`config.mk`:
```
export PLATFORM = asap7
export DESIGN_NAME = pwm_ramp_ctrl
export DESIGN_NICKNAME = d
export VERILOG_FILES = /design/src/rtl/pwm_ramp_ctrl.sv
export SDC_FILE = /design/constraint.sdc
export NUM_CORES = 1
export LEC_CHECK = 0
export BUFFER_PORTS_ARGS = -buffer_cell BUFx2_ASAP7_75t_R
export CAP_MARGIN = 20
export CELL_PAD_IN_SITES_DETAIL_PLACEMENT = 0
export CELL_PAD_IN_SITES_GLOBAL_PLACEMENT = 1
export CORE_ASPECT_RATIO = 2
export CORE_MARGIN = 2
export CORE_UTILIZATION = 35
export CORNER = TC
export DETAILED_ROUTE_END_ITERATION = 16
export PLACE_DENSITY = 0.61
export RECOVER_POWER = 25
export SLEW_MARGIN = 30
export SYNTH_ARGS = -nofsm -noshare
export SYNTH_HDL_FRONTEND = slang
export SYNTH_SLANG_ARGS = --single-unit
```
`constraint.sdc`:
```
# times in ps, capacitances in fF
create_clock -name clk -period 1240 [get_ports clk]
set_input_delay 62 -clock clk [delete_from_list [all_inputs] [get_ports clk]]
set_output_delay 62 -clock clk [all_outputs]
set_load 3 [all_outputs]
```
`src/rtl/pwm_ramp_ctrl.sv`:
```
// Duty/direction sequencer for one H-bridge PWM channel: slews duty toward a
// loaded goal and routes direction reversals through brake, dead time and re-ramp.
module pwm_ramp_ctrl #(
  parameter int NBITS       = 10,
  parameter int STEP        = 1,
  parameter int RAMP_DIV    = 4800,
  parameter int DEAD_CYCLES = 48000
) (
  input  logic             clk,
  input  logic             rst,
  input  logic             en,
  input  logic             load,
  input  logic [NBITS-1:0] target,
  input  logic             target_dir,
  output logic [NBITS-1:0] duty,
  output logic             dir,
  output logic             pwm_en,
  output logic             busy
);

  localparam int CW = $clog2(RAMP_DIV + 1);
  localparam int DW = $clog2(DEAD_CYCLES + 1);
  localparam logic [NBITS-1:0] STEP_W = NBITS'(STEP);

  if (NBITS < 1 || STEP < 1 || STEP > (1 << NBITS) - 1 || RAMP_DIV < 1 || DEAD_CYCLES < 1)
  begin : g_param_err
    $error("pwm_ramp_ctrl: illegal parameter value");
  end

  typedef enum logic [2:0] {S_IDLE, S_RAMP, S_BRAKE, S_DEAD, S_HOLD} state_t;

  state_t           state_q;
  logic [NBITS-1:0] duty_q;
  logic [NBITS-1:0] goal_q;
  logic             dir_q;
  logic             goal_dir_q;
  logic [CW-1:0]    cnt_q;
  logic [DW-1:0]    dcnt_q;

  logic             tick;
  logic [NBITS-1:0] dest;
  logic [NBITS-1:0] duty_d;

  // Move cur toward dst by at most STEP; the clamp to the remaining distance
  // is what prevents both overshoot and wrap at the rails.
  function automatic logic [NBITS-1:0] step_toward(input logic [NBITS-1:0] cur,
                                                   input logic [NBITS-1:0] dst);
    logic [NBITS-1:0] diff;
    if (cur < dst) begin
      diff = dst - cur;
      return cur + ((diff < STEP_W) ? diff : STEP_W);
    end else begin
      diff = cur - dst;
      return cur - ((diff < STEP_W) ? diff : STEP_W);
    end
  endfunction

  assign tick   = (cnt_q == CW'(RAMP_DIV - 1));
  assign dest   = (state_q == S_BRAKE) ? '0 : goal_q;
  assign duty_d = step_toward(duty_q, dest);

  assign duty   = duty_q;
  assign dir    = dir_q;
  assign pwm_en = (state_q == S_RAMP) || (state_q == S_BRAKE) || (state_q == S_HOLD);
  assign busy   = (state_q == S_RAMP) || (state_q == S_BRAKE) || (state_q == S_DEAD) ||
                  (goal_q != duty_q) || (goal_dir_q != dir_q);

  always_ff @(posedge clk) begin
    if (rst) begin
      state_q    <= S_IDLE;
      duty_q     <= '0;
      dir_q      <= 1'b0;
      goal_q     <= '0;
      goal_dir_q <= 1'b0;
      cnt_q      <= '0;
      dcnt_q     <= '0;
    end else if (!en) begin
      // goal_dir follows dir so a later enable does not start a phantom reversal
      state_q    <= S_IDLE;
      duty_q     <= '0;
      goal_q     <= '0;
      goal_dir_q <= dir_q;
      cnt_q      <= '0;
      dcnt_q     <= '0;
    end else begin
      if (load) begin
        goal_q     <= target;
        goal_dir_q <= target_dir;
      end
      case (state_q)
        S_IDLE: begin
          if (goal_dir_q != dir_q) begin
            state_q <= S_DEAD;
            dcnt_q  <= '0;
          end else if (goal_q != '0) begin
            state_q <= S_RAMP;
            cnt_q   <= '0;
          end
        end
        S_RAMP: begin
          if (goal_dir_q != dir_q) begin
            state_q <= S_BRAKE;
            cnt_q   <= '0;
          end else if (duty_q == goal_q) begin
            state_q <= (goal_q == '0) ? S_IDLE : S_HOLD;
          end else if (tick) begin
            duty_q <= duty_d;
            cnt_q  <= '0;
            if (duty_d == goal_q) state_q <= (goal_q == '0) ? S_IDLE : S_HOLD;
          end else begin
            cnt_q <= cnt_q + CW'(1);
          end
        end
        S_BRAKE: begin
          if (duty_q == '0) begin
            state_q <= S_DEAD;
            dcnt_q  <= '0;
          end else if (tick) begin
            duty_q <= duty_d;
            cnt_q  <= '0;
            if (duty_d == '0) begin
              state_q <= S_DEAD;
              dcnt_q  <= '0;
            end
          end else begin
            cnt_q <= cnt_q + CW'(1);
          end
        end
        S_DEAD: begin
          // Only place dir changes, so it never toggles while the bridge is driven
          if (dcnt_q == DW'(DEAD_CYCLES - 1)) begin
            dir_q   <= goal_dir_q;
            cnt_q   <= '0;
            state_q <= (goal_q == '0) ? S_IDLE : S_RAMP;
          end else begin
            dcnt_q <= dcnt_q + DW'(1);
          end
        end
        S_HOLD: begin
          if ((goal_q != duty_q) || (goal_dir_q != dir_q)) begin
            state_q <= S_RAMP;
            cnt_q   <= '0;
          end
        end
        default: state_q <= S_IDLE;
      endcase
    end
  end

endmodule

```
==> key figures, run 1 <==
Outcome
  • Outcome: finished clean

Logic synthesis
  • Largest family of logic cells by synthesized area: compound AO/OA/AOI/OAI gates
  • Synth cell count leaders: 65 x INVx1, 54 x DFFHQNx1, 45 x AO21x1
  • Post-synthesis compound-gate area fraction: 30.2%
  • XOR/XNOR share of the synthesized area: 9.35%
  • Biggest area consumer among synthesized cells: DFFHQNx1
  • Ys Warns: 1
  • Seq/Total Area, Yosys: 22.9%
  • Area contributors post-synth: DFFHQNx1 23%, XNOR2x2 7.2%, OA211x2 5.9%
  • Netlist cell types: 47
  • Ys flop type: DFFHQNx1
  • Post-Syn Nets: 603
  • Average cell area after synthesis: 0.117 µm²
  • Adder-cell area share of the yosys netlist: 0.869%
  • Cell count after synthesis: 587
  • Syn Std Cell Area: 68.8 µm²
  • #FFs+latches synth: 54
  • Simple-Gate Fraction of Synth Area: 27.7%
  • Async SR Flop Fraction: 0%
  • Count leader, synth: INVx1
  • Post-synth top area share: 22.9%

STA
  • Final hold violation count: 0
  • Fmax: 995 MHz
  • Final worst setup slack: 235 ps
  • Layout Skew: 4.14 ps
  • Worst rel slew slack: 50.7%
  • Period Utilization, post-route: 81.1%
  • Worst Tran Pin Value: 158 ps
  • RSZ-0062 raised after global routing: no
  • Tmin final: 1005 ps
  • Slew Viols, Final: 0
  • Total negative slack: 0 ps
  • Setup-failing EPs final: 0

Global routing
  • Vias in the first global route: 4893
  • First-pass GRT wire length: 2.66 mm
  • Largest net degree at the start of global routing: 39
  • Total congestion overflow: 0
  • All-Layer GR Usage: 6.36%

Setup path
  • Setup CP Type: register to register
  • CP Capture Type: register
  • Critical path arrival: 1066 ps
  • Worst EP required: 1300 ps
  • CP startpoint kind: register
  • Crit-path max FO: 20
  • Reg2reg setup slack: 235 ps

Power
  • Max rail drop VDD: 0.000982 V
  • Cell Pwr Density: 1910 nW/µm²
  • Leak Pwr: 67.8 nW
  • Tot Pwr: 0.000140 W

Clock network
  • Later-pin clock latency in the skew report: 62 ps
  • Reg clk slew, reported paths: 32 ps
  • CTS Buf Count: 5
  • Setup bufs post-CTS: 0
  • Root Driver: BUFx4
  • Post-CTS sizing: 0
  • TritonCTS clock tree: done
  • Number of clock sinks: 54
  • Cts hold-fix bufs: 0
  • H-tree depth: 2
  • CTS max path bufs: 2

Finish
  • Fill cell count: 988
  • Antenna cells: 0
  • Nets: 604
  • Layout cell share with drive strength beyond 1: 35.0%
  • Area Growth Syn to Fin: 6.72%

Run
  • Max Cap Violations: 0

Floorplanning
  • I/O pins: 28
  • Die X: 13.9 µm
  • Site Rows: 72
  • Chip height: 23.8 µm
  • Initial Utilization: 36.0%
  • Die area: 331 µm²
  • Core region area: 191 µm²

Placement
  • PortBufs: 27
  • Pre-CTS WS: 190 ps
  • Placer congestion estimate: 0.574
  • HPWL after DPL: 1.41 mm

Detailed routing
  • Vias: 5197
  • M4 wire len: 71 µm
  • Initial DRT Pass Iterations: 3
  • Drt drc: 0
  • M3 Routed Length: 1.11 mm
  • Vias per inst: 7.10
  • Post-DRT Antenna Nets: 0
  • Routed length on M2: 537 µm
  • Routed len/inst: 2.42 µm
  • DRT iter0 DRCs: 113
  • Routed WL: 1.77 mm

Hold path
  • Worst hold path type: primary input to register
-- cells by family (layout without fill, tap and decap cells) --
| group | Yosys count | after routing |
|---|---|---|
| adders and majority gates | 4 | 4 |
| AOI/OAI and AO/OA | 178 | 178 |
| xor gates and xnor gates | 40 | 40 |
| DFF | 54 | 54 |
| and+or+nand+nor | 209 | 209 |
| buffers and inverters | 102 | 103 |
-- worst max-delay path, cell delays in order, from the launching register on --
cell and delay [ps]:
DFFHQNx1 114, INVx1 95, NAND2x2 45, OA211x2 55, AO21x1 29, OA221x2 39, OR3x1 32, OR5x1 59
NOR2x1 25, OR2x2 27, FAx1 50, OR3x1 54, NOR2x1 14, AND3x1 26, AO33x2 32, XNOR2x2 39
OR3x1 30, OR5x1 47, AO21x1 32, AO21x1 39, BUFx6f 32, OA21x2 39, OA211x2 43
-- final cells by class --
class / instances / area (µm²) / area share, %
Multi-Input combinational cell: 431 / 46.9 / 63.8
Clock buffer: 7 / 1.39 / 1.89
Timing Repair Buffer: 29 / 2.26 / 3.08
Tap cell: 144 / 4.20 / 5.72
Inverter: 67 / 2.96 / 4.03
Sequential cell: 54 / 15.7 / 21.4
-- power by group --
| group | total [W] | switching (W) | internal, W |
|---|---|---|---|
| combinational | 0.0000450 | 0.0000227 | 0.0000222 |
| clock | 0.0000417 | 0.0000183 | 0.0000234 |
| sequential | 0.0000536 | 0.00000170 | 0.0000519 |
-- state kept, by name, indices dropped and copies added, names as in the netlist --
| signal | flops |
|---|---|
| duty | 10 |
| dcnt_q | 16 |
| goal_q | 10 |
| cnt_q | 13 |
| goal_dir_q | 1 |
| dir | 1 |
| state_q | 3 |
-- final timing paths --
check	start	end	cells after the start
setup / recovery	state_q[1]$_SDFFE_PP0P_	dcnt_q[7]$_SDFFE_PP0P_	22
hold / removal	rst	dir$_SDFFE_PP0P_	2
setup reg to reg	state_q[1]$_SDFFE_PP0P_	dcnt_q[7]$_SDFFE_PP0P_	22
hold reg to reg	dcnt_q[15]$_SDFFE_PP0P_	dcnt_q[15]$_SDFFE_PP0P_	2
-- placed cells by master (no fill, tap or decap), types with 2 or more instances in the layout --
master    synthesis  routed
AO22x1            3       3
INVx1            65      66
AOI211x1          6       6
OA21x2           27      27
OR2x2            21      21
AND3x1           31      31
NOR2x1           22      22
BUFx4             0       5
AND2x4            2       2
OAI21x1          20      20
OA31x2            2       2
OR4x1             6       6
MAJx2             3       3
AO222x2           2       2
AO211x2           3       3
AND5x1            2       2
OR5x1             7       7
AO221x1           3       3
DFFHQNx1         54      54
XOR2x2            8       8
XNOR2x2          31      31
AND2x2           26      26
OR3x1            36      36
OA22x2            3       3
BUFx6f            5       2
AO21x1           45      45
BUFx2            24      27
AND4x1           10      10
AO32x1           12      12
BUFx24            0       2
AOI21x1           7       7
OA211x2          35      35
NAND2x1          43      43
AOI22x1           5       5
-- through the flow --
step / utilization (%) / hold slack [ps] / instance area (µm²) / instances
after floorplan: - / 56.7 / 68.8 / 587
after global placement: 37.6 / 70.2 / 71.7 / 723
after detailed placement: 37.6 / 68.8 / 71.7 / 723
after CTS: 38.3 / 5.62 / 73.1 / 730
after global routing: 38.4 / 5.51 / 73.4 / 732
final: 38.4 / 7.94 / 73.4 / 732
-- per-layer routing --
layer | global-route usage (%) | part of all wire [%]
M7 | 0 | 0
M6 | 0 | 0
M5 | 1.82 | 2.8
M4 | 1.14 | 4.0
M3 | 16.9 | 63
M2 | 10.1 | 30
Note: power is estimated with default switching activity, not from simulation.
==> inputs of run 2 (changes only) <==
PLACE_DENSITY = 0.63   (was 0.61)
clock period = 880 ps   (was 1240 ps; I/O delays follow)
==> key figures, run 2 (same netlist as run 1, synthesis figures left out) <==
Outcome
  • Outcome: finished clean

Floorplanning
  • Site Rows: 72 (unchanged)
  • Core region area: 191 µm² (unchanged)
  • I/O pins: 28 (unchanged)
  • Initial Utilization: 36.0% (unchanged)
  • Die area: 331 µm² (unchanged)
  • Die X: 13.9 µm (unchanged)
  • Chip height: 23.8 µm (unchanged)

Detailed routing
  • M3 Routed Length: 1.17 mm (+5.2%)
  • Vias per inst: 7.13 (+0.44%)
  • Routed len/inst: 2.46 µm (+1.8%)
  • M4 wire len: 88 µm (+24%)
  • Post-DRT Antenna Nets: 0 (unchanged)
  • Drt drc: 0 (unchanged)
  • Routed length on M2: 535 µm (-0.37%)
  • DRT iter0 DRCs: 118 (+4.4%)
  • Vias: 5341 (+2.8%)
  • Routed WL: 1.84 mm (+4.1%)
  • Initial DRT Pass Iterations: 2 (-1)

STA
  • Tmin final: 858 ps (-147 ps)
  • RSZ-0062 raised after global routing: no
  • Layout Skew: 5.57 ps (+1.43 ps)
  • Final hold violation count: 0 (unchanged)
  • Total negative slack: 0 ps (unchanged)
  • Worst Tran Pin Value: 141 ps (-17.1 ps)
  • Hold slack final: 4.89 ps (-3.05 ps)
  • Slew Viols, Final: 0 (unchanged)
  • Worst rel slew slack: 56.1% (+5.4 points)
  • Fmax: 1170 MHz (+17%)
  • Period Utilization, post-route: 97.5% (+16 points)
  • Setup-failing EPs final: 0 (unchanged)

Finish
  • Final Cell Area: 74.2 µm² (+1.1%)
  • Most frequent cells in the layout: 66 x INVx1, 54 x DFFHQNx1, 45 x AO21x1
  • Nets: 620 (+2.6%)
  • Most common library cell in the layout ignoring fill and taps: INVx1
  • Area Growth Syn to Fin: 7.93%
  • Layout cell share with drive strength beyond 1: 36.9% (+1.8 points)
  • Largest regs: dcnt_q: 16 flops, cnt_q: 13 flops
  • Antenna cells: 0 (unchanged)
  • Fill cell count: 1036 (+4.9%)
  • Post-layout utilization of the core: 38.9% (+0.43 points)
  • Post-Layout Cell Count: 749 (+2.3%)
  • Reg with most FFs: dcnt_q
  • Max reg flops: 16 (unchanged)

Clock network
  • Later-pin clock latency in the skew report: 63 ps (about the same)
  • CTS Buf Count: 5 (unchanged)
  • Post-CTS sizing: 0 (unchanged)
  • Root Driver: BUFx4
  • TritonCTS clock tree: done
  • CTS max path bufs: 2 (unchanged)
  • Reg clk slew, reported paths: 33 ps (about the same)
  • Number of clock sinks: 54 (unchanged)
  • H-tree depth: 2 (unchanged)

Global routing
  • All-Layer GR Usage: 6.65% (+0.29 points)
  • First-pass GRT wire length: 2.76 mm (+3.9%)
  • Largest net degree at the start of global routing: 39 (unchanged)
  • Vias in the first global route: 5099 (+4.2%)
  • Total congestion overflow: 0 (unchanged)

Setup path
  • CP startpoint kind: register
  • Crit-path max FO: 15 (-25%)
  • Slowest stage delay, CP: 76 ps (-39 ps)
  • Cell Chain, Critical Path: INVx1 > AO22x1 > OA211x2 > AO21x1 > OA221x2 > OR3x1 > OR5x1 > NOR2x1 > OR2x2 > FAx1 > OR3x1 > NOR2x1 > AND3x1 > AO33x2 > XNOR2x2 > OR3x1 > OR5x1 > AO21x1 > AO21x1 > BUFx3 > OAI21x1 > AND3x1
  • Crit-path leading delay family: simple AND/OR/NAND/NOR gates
  • Critical path arrival: 908 ps (-158 ps)
  • CP Capture Type: register
  • Slowest-stage cell, CP: DFFHQNx1
  • Setup CP Type: register to register
  • Buf/Inv on CP: 2 (unchanged)
  • Worst EP required: 930 ps (-370 ps)

Placement
  • PortBufs: 27 (unchanged)
  • Placer congestion estimate: 0.589 (+2.7%)
  • Area post-placement: 73.3 µm² (+2.2%)
  • HPWL after DPL: 1.50 mm (+6.2%)
  • Placed instance count: 740 (+2.4%)

Power
  • Sw Ratio: 33.3% (+2.9 points)
  • Cell Pwr Density: 2460 nW/µm² (+29%)
  • Logic pwr share: 35.7% (+3.6 points)
  • Leak Pwr: 69.9 nW (+3.0%)
  • Max rail drop VDD: 0.00106 V (+8.0%)
  • Flop pwr share: 40.9% (+2.7 points)
  • Clk pwr share: 23.5% (-6.2 points)
  • Internal power: 0.000122 W (+25%)
  • Sw Pwr: 0.0000609 W (+43%)

Hold path
  • Worst hold path type: primary input to register

Run
  • Max Cap Violations: 0 (unchanged)
==> run 2: cell types whose count changed in the layout (fill, tap and decap cells not counted), sizes merged <==
cell	delta
BUF	+16
INV	+1
==> run 2: path summary, 6_finish.rpt <==
| path | depth (start not counted) | end | slack (ps) | startpoint |
|---|---|---|---|---|
| worst max-delay path | 22 | dcnt_q[9]$_SDFFE_PP0P_ | 22 | goal_q[7]$_SDFFE_PP0P_ |
| worst min-delay path | 3 | dir$_SDFFE_PP0P_ | 5 | rst |
| worst max register to register | 22 | dcnt_q[9]$_SDFFE_PP0P_ | 22 | goal_q[7]$_SDFFE_PP0P_ |
| worst min register to register | 2 | dcnt_q[15]$_SDFFE_PP0P_ | 69 | dcnt_q[15]$_SDFFE_PP0P_ |
==> run 2: through the flow <==
| stage | total power, W | setup WS [ps] |
|---|---|---|
| final | 0.000183 | 21.8 |
| after global routing | 0.000188 | 4.64 |
| after CTS | 0.000184 | 30.3 |
| after detailed placement | 0.000143 | 32.9 |
| after global placement | 0.000143 | 38.9 |
| after floorplan | 0.000137 | 69.2 |
==> run 2: timing repair <==
action / CTS / global route
endpoints found under the hold margin: 2 / 0
hold buffers: 1 / 0
setup buffers: 0 / 0
==> run 2: final cells by class <==
cell class | count | area [µm²] | area share, %
Multi-Input combinational cell | 431 | 46.9 | 63.1
Sequential cell | 54 | 15.7 | 21.2
Tap cell | 144 | 4.20 | 5.66
Timing Repair Buffer | 45 | 3.59 | 4.83
Inverter | 67 | 2.96 | 3.99
Clock buffer | 7 | 0.787 | 1.06
Clock inverter | 1 | 0.102 | 0.137
==> run 2: tightest hold or removal path, stage by stage <==
cell and delay, ps:
BUFx2 13, BUFx2 19, AOI21x1 9
==> run 2: power groups by stage <==
stage	Clock [W]	Sequential, W	Combinational (W)
after floorplan	0	0.0000775	0.0000590
after global placement	0	0.0000778	0.0000648
after detailed placement	0	0.0000779	0.0000648
after CTS	0.0000439	0.0000747	0.0000651
after global routing	0.0000455	0.0000747	0.0000676
final	0.0000429	0.0000746	0.0000652
==> run 2: layer usage <==
metal  track usage (%)  vias to the layer above  share of wire (%)
M7                   0                        -                  0
M6                   0                        0                  0
M5                1.85                        0                2.7
M4                1.28                       33                4.8
M3                17.9                      208                 63
M2                10.3                     2998                 29
M1                   -                     2102                  -
==> inputs of run 3 (changes only) <==
CORE_MARGIN = not set   (was 2)
==> key figures, run 3 (same netlist as run 1, synthesis figures left out) <==
Outcome
  • Outcome: finished clean

Clock network
  • Root Driver: BUFx4
  • TritonCTS clock tree: done
  • H-tree depth: 2 (unchanged)
  • CTS Buf Count: 5 (unchanged)
  • Setup bufs post-CTS: 0 (unchanged)
  • Post-CTS sizing: 0 (unchanged)
  • CTS max path bufs: 2 (unchanged)
  • Later-pin clock latency in the skew report: 62 ps (about the same)
  • Number of clock sinks: 54 (unchanged)
  • Reg clk slew, reported paths: 32 ps (about the same)

Global routing
  • Vias in the first global route: 5205 (+2.1%)
  • First-pass GRT wire length: 2.75 mm (-0.36%)
  • Total congestion overflow: 0 (unchanged)
  • Largest net degree at the start of global routing: 39 (unchanged)
  • All-Layer GR Usage: 8.64% (+2.0 points)

Finish
  • Most common library cell in the layout ignoring fill and taps: INVx1
  • Reg with most FFs: dcnt_q
  • Area Growth Syn to Fin: 7.99% (about the same)
  • Final Cell Area: 74.3 µm² (about the same)
  • Most frequent cells in the layout: 66 x INVx1, 54 x DFFHQNx1, 45 x AO21x1
  • Largest regs: dcnt_q: 16 flops, cnt_q: 13 flops
  • Layout cell share with drive strength beyond 1: 37.1% (+0.21 points)
  • Nets: 622 (+0.32%)
  • Antenna cells: 0 (unchanged)
  • Max reg flops: 16 (unchanged)

Detailed routing
  • Post-DRT Antenna Nets: 0 (unchanged)
  • Vias per inst: 7.14 (+0.16%)
  • DRT iter0 DRCs: 138 (+17%)
  • Initial DRT Pass Iterations: 3 (+1)
  • Vias: 5378 (+0.69%)
  • Drt drc: 0 (unchanged)
  • Routed WL: 1.83 mm (-0.65%)
  • Routed len/inst: 2.43 µm (-1.2%)

Setup path
  • CP Capture Type: register
  • R2R cell count: 22 (unchanged)
  • Slowest stage delay, CP: 75 ps (about the same)
  • Crit-path max FO: 15 (unchanged)
  • Critical path arrival: 898 ps (-10 ps)
  • Worst EP required: 931 ps (about the same)
  • Cell Chain, Critical Path: INVx1 > AO22x1 > OA211x2 > AO21x1 > OA221x2 > OR3x1 > OR5x1 > NOR2x1 > OR2x2 > FAx1 > OR3x1 > NOR2x1 > AND3x1 > AO33x2 > XNOR2x2 > OR3x1 > OR5x1 > AO21x1 > AO21x1 > BUFx3 > OAI21x1 > OA211x2
  • Setup CP Type: register to register
  • Slowest-stage cell, CP: DFFHQNx1
  • CP startpoint kind: register

STA
  • RSZ-0062 raised after global routing: no
  • Layout Skew: 4.92 ps (-0.653 ps)
  • Final hold violation count: 0 (unchanged)
  • Tmin final: 848 ps (-10.5 ps)
  • Fmax: 1180 MHz (+1.2%)
  • Final worst setup slack: 32.4 ps (+10.5 ps)
  • Worst Tran Pin Value: 135 ps (-5.16 ps)
  • Total negative slack: 0 ps (unchanged)
  • Setup-failing EPs final: 0 (unchanged)
  • Hold slack final: 5.99 ps (+1.09 ps)
  • Worst rel slew slack: 57.7% (+1.6 points)
  • Period Utilization, post-route: 96.3% (-1.2 points)
  • Slew Viols, Final: 0 (unchanged)

Power
  • Leak Pwr: 69.8 nW (-0.12%)
  • Tot Pwr: 0.000178 W (-2.5%)
  • Cell Pwr Density: 2400 nW/µm² (-2.6%)
  • Max rail drop VDD: 0.000806 V (-24%)

Placement
  • Placer congestion estimate: 0.569 (-3.4%)
  • HPWL after DPL: 1.47 mm (-1.5%)
  • Pre-CTS WS: 33.4 ps (+0.547 ps)
  • PortBufs: 27 (unchanged)
  • Area post-placement: 73.5 µm² (+0.24%)

Floorplanning
  • Die area: 260 µm² (-22%)
  • Core region area: 195 µm² (+1.9%)
  • I/O pins: 28 (unchanged)
  • Initial Utilization: 35.3% (-0.69 points)
  • Die X: 11.9 µm (-14%)
  • Chip height: 21.8 µm (-8.4%)
  • Site Rows: 73 (+1.4%)

Run
  • Max Cap Violations: 0 (unchanged)

Hold path
  • Worst hold path type: primary input to register
  • Hold depth: 3 (unchanged)
==> run 3: critical path: cells and delay by family (launching register included) <==
| family | cells | cell delay (ps) |
|---|---|---|
| AO/OA/AOI/OAI | 9 | 315 |
| AND/OR/NAND/NOR | 9 | 296 |
| buffers and inverters | 2 | 86 |
| flip-flops | 1 | 75 |
| XOR/XNOR | 1 | 39 |
| adder cells (fa/ha/maj) | 1 | 20 |
==> run 3: report_power, final <==
| part | switching (W) | internal (W) |
|---|---|---|
| clock | 0.0000246 | 0.0000134 |
| sequential | 0.00000151 | 0.0000732 |
| combinational | 0.0000337 | 0.0000316 |
| total | 0.0000598 | 0.000118 |
==> run 3: timing repair <==
action / in CTS / in global routing
endpoints found under the setup margin: 0 / 0
hold buffers: 1 / 0
endpoints found under the hold margin: 2 / 0
==> run 3: routing by layer <==
| layer | global-route usage, % | wire length (µm) | vias to the layer above |
|---|---|---|---|
| M1 | - | - | 2104 |
| M2 | 14.2 | 536 | 3014 |
| M3 | 22.0 | 1120 | 218 |
| M4 | 1.23 | 78 | 42 |
| M5 | 3.39 | 88 | 0 |
| M6 | 0 | 0 | 0 |
| M7 | 0 | 0 | - |
==> run 3: worst paths after layout <==
check / to / from / slack [ps]
setup / recovery: dcnt_q[13]$_SDFFE_PP0P_ / goal_q[6]$_SDFFE_PP0P_ / 32
hold / removal: dir$_SDFFE_PP0P_ / rst / 6
setup reg to reg: dcnt_q[13]$_SDFFE_PP0P_ / goal_q[6]$_SDFFE_PP0P_ / 32
hold reg to reg: dcnt_q[15]$_SDFFE_PP0P_ / dcnt_q[15]$_SDFFE_PP0P_ / 68
==> run 3: final cells by class <==
type | count | area, µm²
clock buffers | 6 | 0.627
clock inverters | 2 | 0.146
fillers | 1034 | 120
inverters | 67 | 2.96
multi-input cells | 431 | 46.9
flip-flops and latches | 54 | 15.7
well taps | 146 | 4.26
repair buffers | 47 | 3.69
==> run 3: metrics by stage <==
step	instances	utilization, %
6_report	753	38.1
5_1_grt	753	38.1
4_1_cts	753	38.2
3_5_place_dp	744	37.7
3_3_place_gp	744	37.7
2_1_floorplan	587	-
